**src/rtl/axis_addr_gen_pkg.sv**
```systemverilog
// Shared definitions for the axis address generator: one-hot state indices,
// the state type, and small constant-evaluable helpers.
package axis_addr_gen_pkg;

  localparam int ST_IDLE  = 0;
  localparam int ST_CALC  = 1;
  localparam int ST_ISSUE = 2;
  localparam int ST_DONE  = 3;

  typedef enum logic [3:0] {
    IDLE  = 4'(1 << ST_IDLE),
    CALC  = 4'(1 << ST_CALC),
    ISSUE = 4'(1 << ST_ISSUE),
    DONE  = 4'(1 << ST_DONE)
  } state_t;

  // Ceiling log2; exact for the power-of-two parameters this block uses.
  function automatic int log2(input int value);
    int r;
    r = 0;
    for (int i = 0; i < 31; i++) begin
      if ((1 << i) < value) r = i + 1;
    end
    return r;
  endfunction

  function automatic int max_int(input int a, input int b);
    return (a > b) ? a : b;
  endfunction

endpackage

```
**src/rtl/axis_addr_gen_if.sv**
```systemverilog
// Command and AXI address-channel bundle for the address generator.
// master = generator side, slave = command source / AXI slave side.
interface axis_addr_gen_if #(
  parameter int CONFIG_DWIDTH  = 32,
  parameter int AXI_ID_WIDTH   = 8,
  parameter int AXI_LEN_WIDTH  = 8,
  parameter int AXI_ADDR_WIDTH = 32
);
  logic [CONFIG_DWIDTH-1:0]  cfg_address;
  logic [CONFIG_DWIDTH-1:0]  cfg_length;
  logic                      cfg_valid;
  logic                      cfg_ready;
  logic                      axi_aready;
  logic [AXI_ID_WIDTH-1:0]   axi_aid;
  logic [AXI_ADDR_WIDTH-1:0] axi_aaddr;
  logic [AXI_LEN_WIDTH-1:0]  axi_alen;
  logic                      axi_avalid;
  logic                      busy;
  logic                      done;

  modport master (
    input  cfg_address, cfg_length, cfg_valid, axi_aready,
    output cfg_ready, axi_aid, axi_aaddr, axi_alen, axi_avalid, busy, done
  );

  modport slave (
    output cfg_address, cfg_length, cfg_valid, axi_aready,
    input  cfg_ready, axi_aid, axi_aaddr, axi_alen, axi_avalid, busy, done
  );
endinterface

```
**src/rtl/axis_burst_calc.sv**
```systemverilog
// Next burst length in beats: the smallest of beats remaining, MAX_BURST and
// the beats left before the next BOUNDARY-aligned address.
module axis_burst_calc
  import axis_addr_gen_pkg::*;
#(
  parameter int AXI_ADDR_WIDTH = 32,
  parameter int CNT_WIDTH      = 33,
  parameter int BURST_WIDTH    = 9,
  parameter int MAX_BURST      = 256,
  parameter int BOUNDARY       = 4096,
  parameter int BEAT_BYTES     = 32
) (
  input  logic [AXI_ADDR_WIDTH-1:0] addr,
  input  logic [CNT_WIDTH-1:0]      remaining,
  output logic [BURST_WIDTH-1:0]    burst
);
  localparam int BEAT_LOG = log2(BEAT_BYTES);
  localparam int CMP_W    = max_int(max_int(CNT_WIDTH, log2(BOUNDARY) + 1), BURST_WIDTH);

  logic [AXI_ADDR_WIDTH-1:0] offset;
  logic [CMP_W-1:0]          to_bnd;
  logic [CMP_W-1:0]          room;
  logic [CMP_W-1:0]          cap;

  always_comb begin
    offset = addr & AXI_ADDR_WIDTH'(BOUNDARY - 1);
    to_bnd = CMP_W'(BOUNDARY) - CMP_W'(offset);
    room   = to_bnd >> BEAT_LOG;
    cap    = (room < CMP_W'(MAX_BURST)) ? room : CMP_W'(MAX_BURST);
    burst  = (CMP_W'(remaining) < cap) ? BURST_WIDTH'(remaining) : BURST_WIDTH'(cap);
  end
endmodule

```
**src/rtl/axis_addr_gen.sv**
```systemverilog
// Splits a (start address, element count) command into AXI address bursts
// that respect MAX_BURST and never cross a BOUNDARY-aligned address.
//
// state | meaning
// IDLE  | waiting for a command, cfg_ready high
// CALC  | size the next burst, or finish when nothing remains
// ISSUE | hold axi_avalid with address/length until axi_aready
// DONE  | one-cycle done pulse, then back to IDLE
module axis_addr_gen
  import axis_addr_gen_pkg::*;
#(
  parameter int CONFIG_DWIDTH  = 32,
  parameter int WIDTH_RATIO    = 16,
  parameter int AXI_ID_WIDTH   = 8,
  parameter int AXI_LEN_WIDTH  = 8,
  parameter int AXI_ADDR_WIDTH = 32,
  parameter int AXI_DATA_WIDTH = 256,
  parameter int MAX_BURST      = 256,
  parameter int BOUNDARY       = 4096
) (
  input logic              clk,
  input logic              rst,
  axis_addr_gen_if.master  bus
);
  localparam int BEAT_BYTES = AXI_DATA_WIDTH / 8;
  localparam int BEAT_LOG   = log2(BEAT_BYTES);
  localparam int RATIO_LOG  = log2(WIDTH_RATIO);
  localparam int CNT_W      = CONFIG_DWIDTH + 1;
  localparam int BURST_W    = log2(MAX_BURST) + 1;
  localparam logic [AXI_ADDR_WIDTH-1:0] ALIGN_MASK = ~AXI_ADDR_WIDTH'(BEAT_BYTES - 1);

  state_t                    state;
  logic [AXI_ADDR_WIDTH-1:0] addr;
  logic [CNT_W-1:0]          remaining;
  logic [BURST_W-1:0]        burst;
  logic [BURST_W-1:0]        next_burst;
  logic [AXI_ID_WIDTH-1:0]   aid;
  logic [AXI_ADDR_WIDTH-1:0] aaddr;
  logic [AXI_LEN_WIDTH-1:0]  alen;
  logic                      avalid;
  logic                      cfg_ready;
  logic                      busy;
  logic                      done;

  axis_burst_calc #(
    .AXI_ADDR_WIDTH (AXI_ADDR_WIDTH),
    .CNT_WIDTH      (CNT_W),
    .BURST_WIDTH    (BURST_W),
    .MAX_BURST      (MAX_BURST),
    .BOUNDARY       (BOUNDARY),
    .BEAT_BYTES     (BEAT_BYTES)
  ) u_burst_calc (
    .addr      (addr),
    .remaining (remaining),
    .burst     (next_burst)
  );

  always_ff @(posedge clk) begin
    if (rst) begin
      state     <= IDLE;
      addr      <= '0;
      remaining <= '0;
      burst     <= '0;
      aid       <= '0;
      aaddr     <= '0;
      alen      <= '0;
      avalid    <= 1'b0;
      cfg_ready <= 1'b1;
      busy      <= 1'b0;
      done      <= 1'b0;
    end else begin
      case (state)
        IDLE: begin
          if (bus.cfg_valid) begin
            addr      <= AXI_ADDR_WIDTH'(bus.cfg_address) & ALIGN_MASK;
            // One extra bit keeps the round-up sum from overflowing.
            remaining <= (CNT_W'(bus.cfg_length) + CNT_W'(WIDTH_RATIO - 1)) >> RATIO_LOG;
            aid       <= '0;
            cfg_ready <= 1'b0;
            busy      <= 1'b1;
            state     <= CALC;
          end
        end
        CALC: begin
          if (remaining == '0) begin
            done  <= 1'b1;
            state <= DONE;
          end else begin
            burst  <= next_burst;
            aaddr  <= addr;
            alen   <= AXI_LEN_WIDTH'(next_burst - BURST_W'(1));
            avalid <= 1'b1;
            state  <= ISSUE;
          end
        end
        ISSUE: begin
          if (bus.axi_aready) begin
            avalid    <= 1'b0;
            addr      <= addr + (AXI_ADDR_WIDTH'(burst) << BEAT_LOG);
            remaining <= remaining - CNT_W'(burst);
            aid       <= aid + AXI_ID_WIDTH'(1);
            if (remaining == CNT_W'(burst)) begin
              done  <= 1'b1;
              state <= DONE;
            end else begin
              state <= CALC;
            end
          end
        end
        DONE: begin
          done      <= 1'b0;
          busy      <= 1'b0;
          cfg_ready <= 1'b1;
          state     <= IDLE;
        end
        default: begin
          avalid    <= 1'b0;
          done      <= 1'b0;
          busy      <= 1'b0;
          cfg_ready <= 1'b1;
          state     <= IDLE;
        end
      endcase
    end
  end

  assign bus.cfg_ready  = cfg_ready;
  assign bus.axi_aid    = aid;
  assign bus.axi_aaddr  = aaddr;
  assign bus.axi_alen   = alen;
  assign bus.axi_avalid = avalid;
  assign bus.busy       = busy;
  assign bus.done       = done;
endmodule

```
**src/flat_wrapper.sv**
```systemverilog
// flat-port wrapper written by rule: the top's interface ports become plain ports
module axis_addr_gen_flat import axis_addr_gen_pkg::*;
#(
  parameter int CONFIG_DWIDTH  = 32,
  parameter int WIDTH_RATIO    = 16,
  parameter int AXI_ID_WIDTH   = 8,
  parameter int AXI_LEN_WIDTH  = 8,
  parameter int AXI_ADDR_WIDTH = 32,
  parameter int AXI_DATA_WIDTH = 256,
  parameter int MAX_BURST      = 256,
  parameter int BOUNDARY       = 4096
)
  (clk, rst, bus_cfg_address, bus_cfg_length, bus_cfg_valid, bus_axi_aready, bus_cfg_ready, bus_axi_aid, bus_axi_aaddr, bus_axi_alen, bus_axi_avalid, bus_busy, bus_done);
  axis_addr_gen_if #(.CONFIG_DWIDTH(CONFIG_DWIDTH), .AXI_ID_WIDTH(AXI_ID_WIDTH), .AXI_LEN_WIDTH(AXI_LEN_WIDTH), .AXI_ADDR_WIDTH(AXI_ADDR_WIDTH)) bus_i ();
  input logic clk;
  input logic rst;
  input wire logic [$bits(bus_i.cfg_address)-1:0] bus_cfg_address;
  input wire logic [$bits(bus_i.cfg_length)-1:0] bus_cfg_length;
  input wire logic [$bits(bus_i.cfg_valid)-1:0] bus_cfg_valid;
  input wire logic [$bits(bus_i.axi_aready)-1:0] bus_axi_aready;
  output wire logic [$bits(bus_i.cfg_ready)-1:0] bus_cfg_ready;
  output wire logic [$bits(bus_i.axi_aid)-1:0] bus_axi_aid;
  output wire logic [$bits(bus_i.axi_aaddr)-1:0] bus_axi_aaddr;
  output wire logic [$bits(bus_i.axi_alen)-1:0] bus_axi_alen;
  output wire logic [$bits(bus_i.axi_avalid)-1:0] bus_axi_avalid;
  output wire logic [$bits(bus_i.busy)-1:0] bus_busy;
  output wire logic [$bits(bus_i.done)-1:0] bus_done;
  assign bus_i.cfg_address = bus_cfg_address;
  assign bus_i.cfg_length = bus_cfg_length;
  assign bus_i.cfg_valid = bus_cfg_valid;
  assign bus_i.axi_aready = bus_axi_aready;
  assign bus_cfg_ready = bus_i.cfg_ready;
  assign bus_axi_aid = bus_i.axi_aid;
  assign bus_axi_aaddr = bus_i.axi_aaddr;
  assign bus_axi_alen = bus_i.axi_alen;
  assign bus_axi_avalid = bus_i.axi_avalid;
  assign bus_busy = bus_i.busy;
  assign bus_done = bus_i.done;
  axis_addr_gen #(.CONFIG_DWIDTH(CONFIG_DWIDTH), .WIDTH_RATIO(WIDTH_RATIO), .AXI_ID_WIDTH(AXI_ID_WIDTH), .AXI_LEN_WIDTH(AXI_LEN_WIDTH), .AXI_ADDR_WIDTH(AXI_ADDR_WIDTH), .AXI_DATA_WIDTH(AXI_DATA_WIDTH), .MAX_BURST(MAX_BURST), .BOUNDARY(BOUNDARY)) u_core (.clk(clk), .rst(rst), .bus(bus_i));
endmodule
```
**config.mk**
```make
export PLATFORM = asap7
export DESIGN_NAME = axis_addr_gen_flat
export DESIGN_NICKNAME = d
export VERILOG_FILES = /design/src/rtl/axis_addr_gen_pkg.sv /design/src/rtl/axis_addr_gen_if.sv /design/src/rtl/axis_burst_calc.sv /design/src/rtl/axis_addr_gen.sv /design/src/flat_wrapper.sv
export SDC_FILE = /design/constraint.sdc
export NUM_CORES = 1
export LEC_CHECK = 0
export BUFFER_PORTS_ARGS = -buffer_cell BUFx3_ASAP7_75t_R
export CAP_MARGIN = 20
export CORE_MARGIN = 1.2
export CORE_UTILIZATION = 35
export CORNER = WC
export DETAILED_ROUTE_END_ITERATION = 7
export GPL_TIMING_DRIVEN = 0
export PLACE_DENSITY = 0.59
export SKIP_LAST_GASP = 1
export SLEW_MARGIN = 5
export SYNTH_ARGS = -nofsm -noshare
export SYNTH_HDL_FRONTEND = slang
export SYNTH_SLANG_ARGS = --single-unit
```
**constraint.sdc**
```tcl
# times in ps, capacitances in fF
create_clock -name clk -period 900 [get_ports clk]
set_input_delay 45 -clock clk [delete_from_list [all_inputs] [get_ports clk]]
set_output_delay 45 -clock clk [all_outputs]
set_load 0.5 [all_outputs]
```
==> metrics.txt <==
# TYPE chip_impl_metric gauge
chip_impl_metric{name="final_design_area_no_fill",unit="um^2"} 145
chip_impl_metric{name="syn_area_per_cell",unit="um^2"} 0.121
chip_impl_metric{name="first_pass_drt_iterations",unit=""} 5
chip_impl_info{name="status",value="completed"} 1
chip_impl_metric{name="detail-route-antenna-nets",unit=""} 0
chip_impl_metric{name="fillers",unit=""} 1781
chip_impl_metric{name="synth-async-reset-ratio",unit=""} 0
chip_impl_metric{name="drc",unit=""} 0
chip_impl_metric{name="switchingPower",unit="W"} 0.000166
chip_impl_metric{name="share_comb_of_total_power",unit=""} 0.411
chip_impl_metric{name="dp_slack",unit="ps"} 14.9
chip_impl_info{name="netlist_top_cells_area",value="DFFHQNx1_ASAP7_75t_R 28%, XNOR2x2_ASAP7_75t_R 7.2%, BUFx2_ASAP7_75t_R 6.8%, OA211x2_ASAP7_75t_R 5.9%, AO21x1_ASAP7_75t_R 5.0%"} 1
chip_impl_info{name="crit_path_launch_type",value="flop"} 1
chip_impl_metric{name="power_per_cell_area",unit="nW/um^2"} 3450
chip_impl_info{name="timing_worst_setup_path_type",value="reg2reg"} 1
chip_impl_metric{name="worst_ep_arrival_time",unit="ps"} 1003
chip_impl_metric{name="timing.final.max_slew_violations",unit=""} 0
chip_impl_metric{name="grt_overflow",unit=""} 0
chip_impl_metric{name="ctsLongestPathBuffers",unit=""} 2
chip_impl_metric{name="clock_net_sink_count",unit=""} 119
chip_impl_metric{name="area_taken_by_multi_input_logic_gates",unit="um^2"} 75.8
chip_impl_metric{name="number_of_rows_created_at_floorplan",unit=""} 69
chip_impl_metric{name="timing.final.crit_share",unit=""} 0.985
chip_impl_metric{name="ir_drop",unit="mV"} 1.14
chip_impl_metric{name="gr-usage-all-layers",unit=""} 0.0923
chip_impl_metric{name="fin_tns_setup",unit="ps"} 0
chip_impl_info{name="cts-root-buf",value="BUFx4_ASAP7_75t_R"} 1
chip_impl_metric{name="die_width",unit="um"} 21.2
chip_impl_metric{name="power_report.internal_total",unit="W"} 0.000331
chip_impl_metric{name="post_synth_num_cell_types",unit=""} 40
chip_impl_metric{name="layout.area.seq",unit="um^2"} 34.7
chip_impl_metric{name="dieHeight",unit="um"} 21.2
chip_impl_metric{name="instances_no_fill",unit=""} 1337
chip_impl_metric{name="floorplan.die_area",unit="um^2"} 450
chip_impl_metric{name="coreArea",unit="um^2"} 349
chip_impl_metric{name="placed_cells",unit=""} 1275
chip_impl_metric{name="max_freq",unit="GHz"} 1.13
chip_impl_metric{name="cts_htree_levels",unit=""} 4
chip_impl_metric{name="maxCapViolCount",unit=""} 0
chip_impl_metric{name="p_leak",unit="nW"} 1930
chip_impl_metric{name="path_clk_slew",unit="ps"} 22
chip_impl_metric{name="hold_viol_final",unit=""} 0
chip_impl_metric{name="clock_skew",unit="ps"} 11.1
chip_impl_info{name="most_common_library_cell_in_the_layout_ignoring_fill_and_taps",value="BUFx2_ASAP7_75t_R"} 1
chip_impl_metric{name="seq_area_frac_synth",unit=""} 0.280
chip_impl_metric{name="num_vias",unit=""} 10200
chip_impl_metric{name="initial_core_util",unit=""} 0.355
chip_impl_metric{name="slew-limit-headroom",unit=""} 0.577
chip_impl_info{name="min_from",value="bus_cfg_address[5]"} 1
chip_impl_metric{name="clk_latency",unit="ps"} 129
chip_impl_metric{name="hpwlAfterDp",unit="um"} 2640
chip_impl_info{name="rsz_0062_raised_after_global_routing",value="false"} 1
chip_impl_metric{name="yosys_register_bits",unit=""} 119
chip_impl_metric{name="synth_area",unit="um^2"} 124
chip_impl_metric{name="gp_congestion",unit=""} 0.579
chip_impl_info{name="crit_path_end_kind",value="flop"} 1
chip_impl_info{name="tritoncts",value="done"} 1
chip_impl_metric{name="placed_area",unit="um^2"} 138
chip_impl_metric{name="nNetsFinal",unit=""} 1258
chip_impl_metric{name="number_of_cts_inserted_buffers",unit=""} 17
chip_impl_metric{name="setup_ws",unit="ps"} 13.7
chip_impl_metric{name="areaGrowthSynthToFinish",unit="%"} 16.7
chip_impl_metric{name="vias_per_cell",unit=""} 7.64
chip_impl_info{name="synthDominantAreaCellType",value="DFFHQNx1_ASAP7_75t_R"} 1
chip_impl_metric{name="yosysTopAreaCellShare",unit=""} 0.280
chip_impl_metric{name="detailedRoute.firstIterationViolations",unit=""} 227
chip_impl_info{name="cp-startpoint",value="u_core.addr[6]"} 1
chip_impl_metric{name="wire_length_of_the_first_global_routing_pass",unit="um"} 5140
chip_impl_info{name="mostFrequentLayoutCells",value="148 x BUFx2_ASAP7_75t_R, 119 x DFFHQNx1_ASAP7_75t_R, 113 x BUFx3_ASAP7_75t_R"} 1
chip_impl_metric{name="post_route_cells_drive_above_1_share",unit=""} 0.453
chip_impl_metric{name="timing_worst_slew_pin_value",unit="ps"} 135
chip_impl_metric{name="fin_hold_ws",unit="ps"} 3.55
chip_impl_metric{name="pwr-share-seq",unit=""} 0.327
chip_impl_metric{name="worst_path_maximum_fanout",unit=""} 9
chip_impl_metric{name="wire_per_inst",unit="um"} 2.61
chip_impl_metric{name="grt_pass1_vias",unit=""} 8898
chip_impl_metric{name="finalSetupViolations",unit=""} 0
chip_impl_metric{name="postRouteWirelength",unit="um"} 3500
chip_impl_metric{name="io_buffer_count",unit=""} 108
chip_impl_metric{name="grt_max_degree",unit=""} 17
chip_impl_metric{name="switching_share",unit=""} 0.333
chip_impl_metric{name="syn_inst",unit=""} 1025
chip_impl_info{name="hold_path.class",value="in2reg"} 1
chip_impl_info{name="critical_path.reg2reg.startpoint",value="u_core.addr[6]"} 1
chip_impl_metric{name="synthesis.yosys.warnings",unit=""} 1
chip_impl_metric{name="critical_path_required_time",unit="ps"} 1017
chip_impl_metric{name="finalWorstPathRequiredPeriod",unit="ps"} 886
chip_impl_info{name="prevailing_post_synth_register_cell",value="DFFHQNx1_ASAP7_75t_R"} 1
chip_impl_metric{name="ios",unit=""} 120
chip_impl_metric{name="antenna-diode-count",unit=""} 0
chip_impl_metric{name="clk_pwr_share",unit=""} 0.261
Yosys cell counts (13+ instances only):
cell type and count:
AND2x2_ASAP7_75t_R 44, AND3x1_ASAP7_75t_R 57, AND4x1_ASAP7_75t_R 30, AND5x1_ASAP7_75t_R 22
AO21x1_ASAP7_75t_R 71, AOI211x1_ASAP7_75t_R 13, AOI21x1_ASAP7_75t_R 30, BUFx2_ASAP7_75t_R 115
DFFHQNx1_ASAP7_75t_R 119, INVx1_ASAP7_75t_R 102, NAND2x1_ASAP7_75t_R 62, NOR2x1_ASAP7_75t_R 28
OA211x2_ASAP7_75t_R 63, OA21x2_ASAP7_75t_R 34, OAI21x1_ASAP7_75t_R 13, OR2x2_ASAP7_75t_R 15
OR3x1_ASAP7_75t_R 49, XNOR2x2_ASAP7_75t_R 56, XOR2x2_ASAP7_75t_R 19
repair_timing:
action,CTS,global route
hold endpoints to repair,27,3
setup buffers,0,2
hold buffers,26,3
setup endpoints to repair,0,1
resized for setup,0,2
cells by family (layout without fill, tap and decap cells):
logic type | after synthesis | count (layout) | share of synthesized area
AOI/OAI and AO/OA | 278 | 278 | 0.265
xor gates and xnor gates | 75 | 75 | 0.0971
adders and majority gates | 9 | 9 | 0.0113
buffers and inverters | 222 | 392 | 0.108
DFF | 119 | 119 | 0.280
other | 1 | 5 | 0.000353
and+or+nand+nor | 321 | 321 | 0.238
final cells by class:
cell class / count / area share
plain buffers: 120 / 0.0615
tie cells: 5 / 0.00151
multi-input cells: 683 / 0.524
inverters: 102 / 0.0309
flip-flops and latches: 119 / 0.240
well taps: 138 / 0.0278
repair buffers: 139 / 0.0809
clock inverters: 6 / 0.00323
clock buffers: 25 / 0.0300
worst max-delay path, stage by stage (launching register included):
cell and delay (ps):
DFFHQNx1_ASAP7_75t_R 93, BUFx3_ASAP7_75t_R 52, NAND2x1_ASAP7_75t_R 25, AOI22x1_ASAP7_75t_R 32, OR2x2_ASAP7_75t_R 41, INVx1_ASAP7_75t_R 18, FAx1_ASAP7_75t_R 39, MAJx2_ASAP7_75t_R 60
OA221x2_ASAP7_75t_R 52, OA22x2_ASAP7_75t_R 50, OR5x1_ASAP7_75t_R 102, OR3x1_ASAP7_75t_R 67, OR5x1_ASAP7_75t_R 90, OR3x1_ASAP7_75t_R 49, OA21x2_ASAP7_75t_R 27, OA211x2_ASAP7_75t_R 48
BUFx3_ASAP7_75t_R 28
layer usage:
metal | track usage | wire (um) | up-vias
M2 | 0.227 | 1440 | 5578
M7 | 0 | 0 | -
M5 | 0.0193 | 85 | 2
M4 | 0.0246 | 356 | 93
M3 | 0.178 | 1610 | 643
M6 | 0 | 1 | 0
M1 | - | - | 3892
state kept, by name, indices dropped and copies added, names as in the netlist:
| signal | count |
|---|---|
| u_core.remaining | 33 |
| u_core.addr | 27 |
| u_core.bus.axi_aaddr | 27 |
| u_core.burst | 8 |
| u_core.bus.axi_aid | 8 |
| u_core.bus.axi_alen | 8 |
| u_core.state | 4 |
| u_core.bus.axi_avalid | 1 |
| u_core.bus.busy | 1 |
| u_core.bus.cfg_ready | 1 |
| u_core.bus.done | 1 |
final timing paths:
path / to / slack (ps) / depth (start not counted)
max: u_core.addr[30] / 14 / 16
max reg2reg: u_core.addr[30] / 14 / 16
min reg2reg: u_core.bus.busy / 80 / 1
min: u_core.addr[5] / 4 / 5
through the flow:
step / utilization / total power, W
6_report: 0.414 / 0.000499
4_1_cts: 0.413 / 0.000499
3_3_place_gp: 0.394 / 0.000369
3_5_place_dp: 0.394 / 0.000369
5_1_grt: 0.414 / 0.000515
2_1_floorplan: - / 0.000330
power groups by stage:
| stage | sequential, W | clock [W] | combinational, W |
|---|---|---|---|
| 2_1_floorplan | 0.000165 | 0 | 0.000165 |
| 3_3_place_gp | 0.000167 | 0 | 0.000202 |
| 3_5_place_dp | 0.000167 | 0 | 0.000202 |
| 4_1_cts | 0.000163 | 0.000132 | 0.000204 |
| 5_1_grt | 0.000164 | 0.000137 | 0.000214 |
| 6_report | 0.000163 | 0.000130 | 0.000205 |
Note: power is estimated with default switching activity, not from simulation.
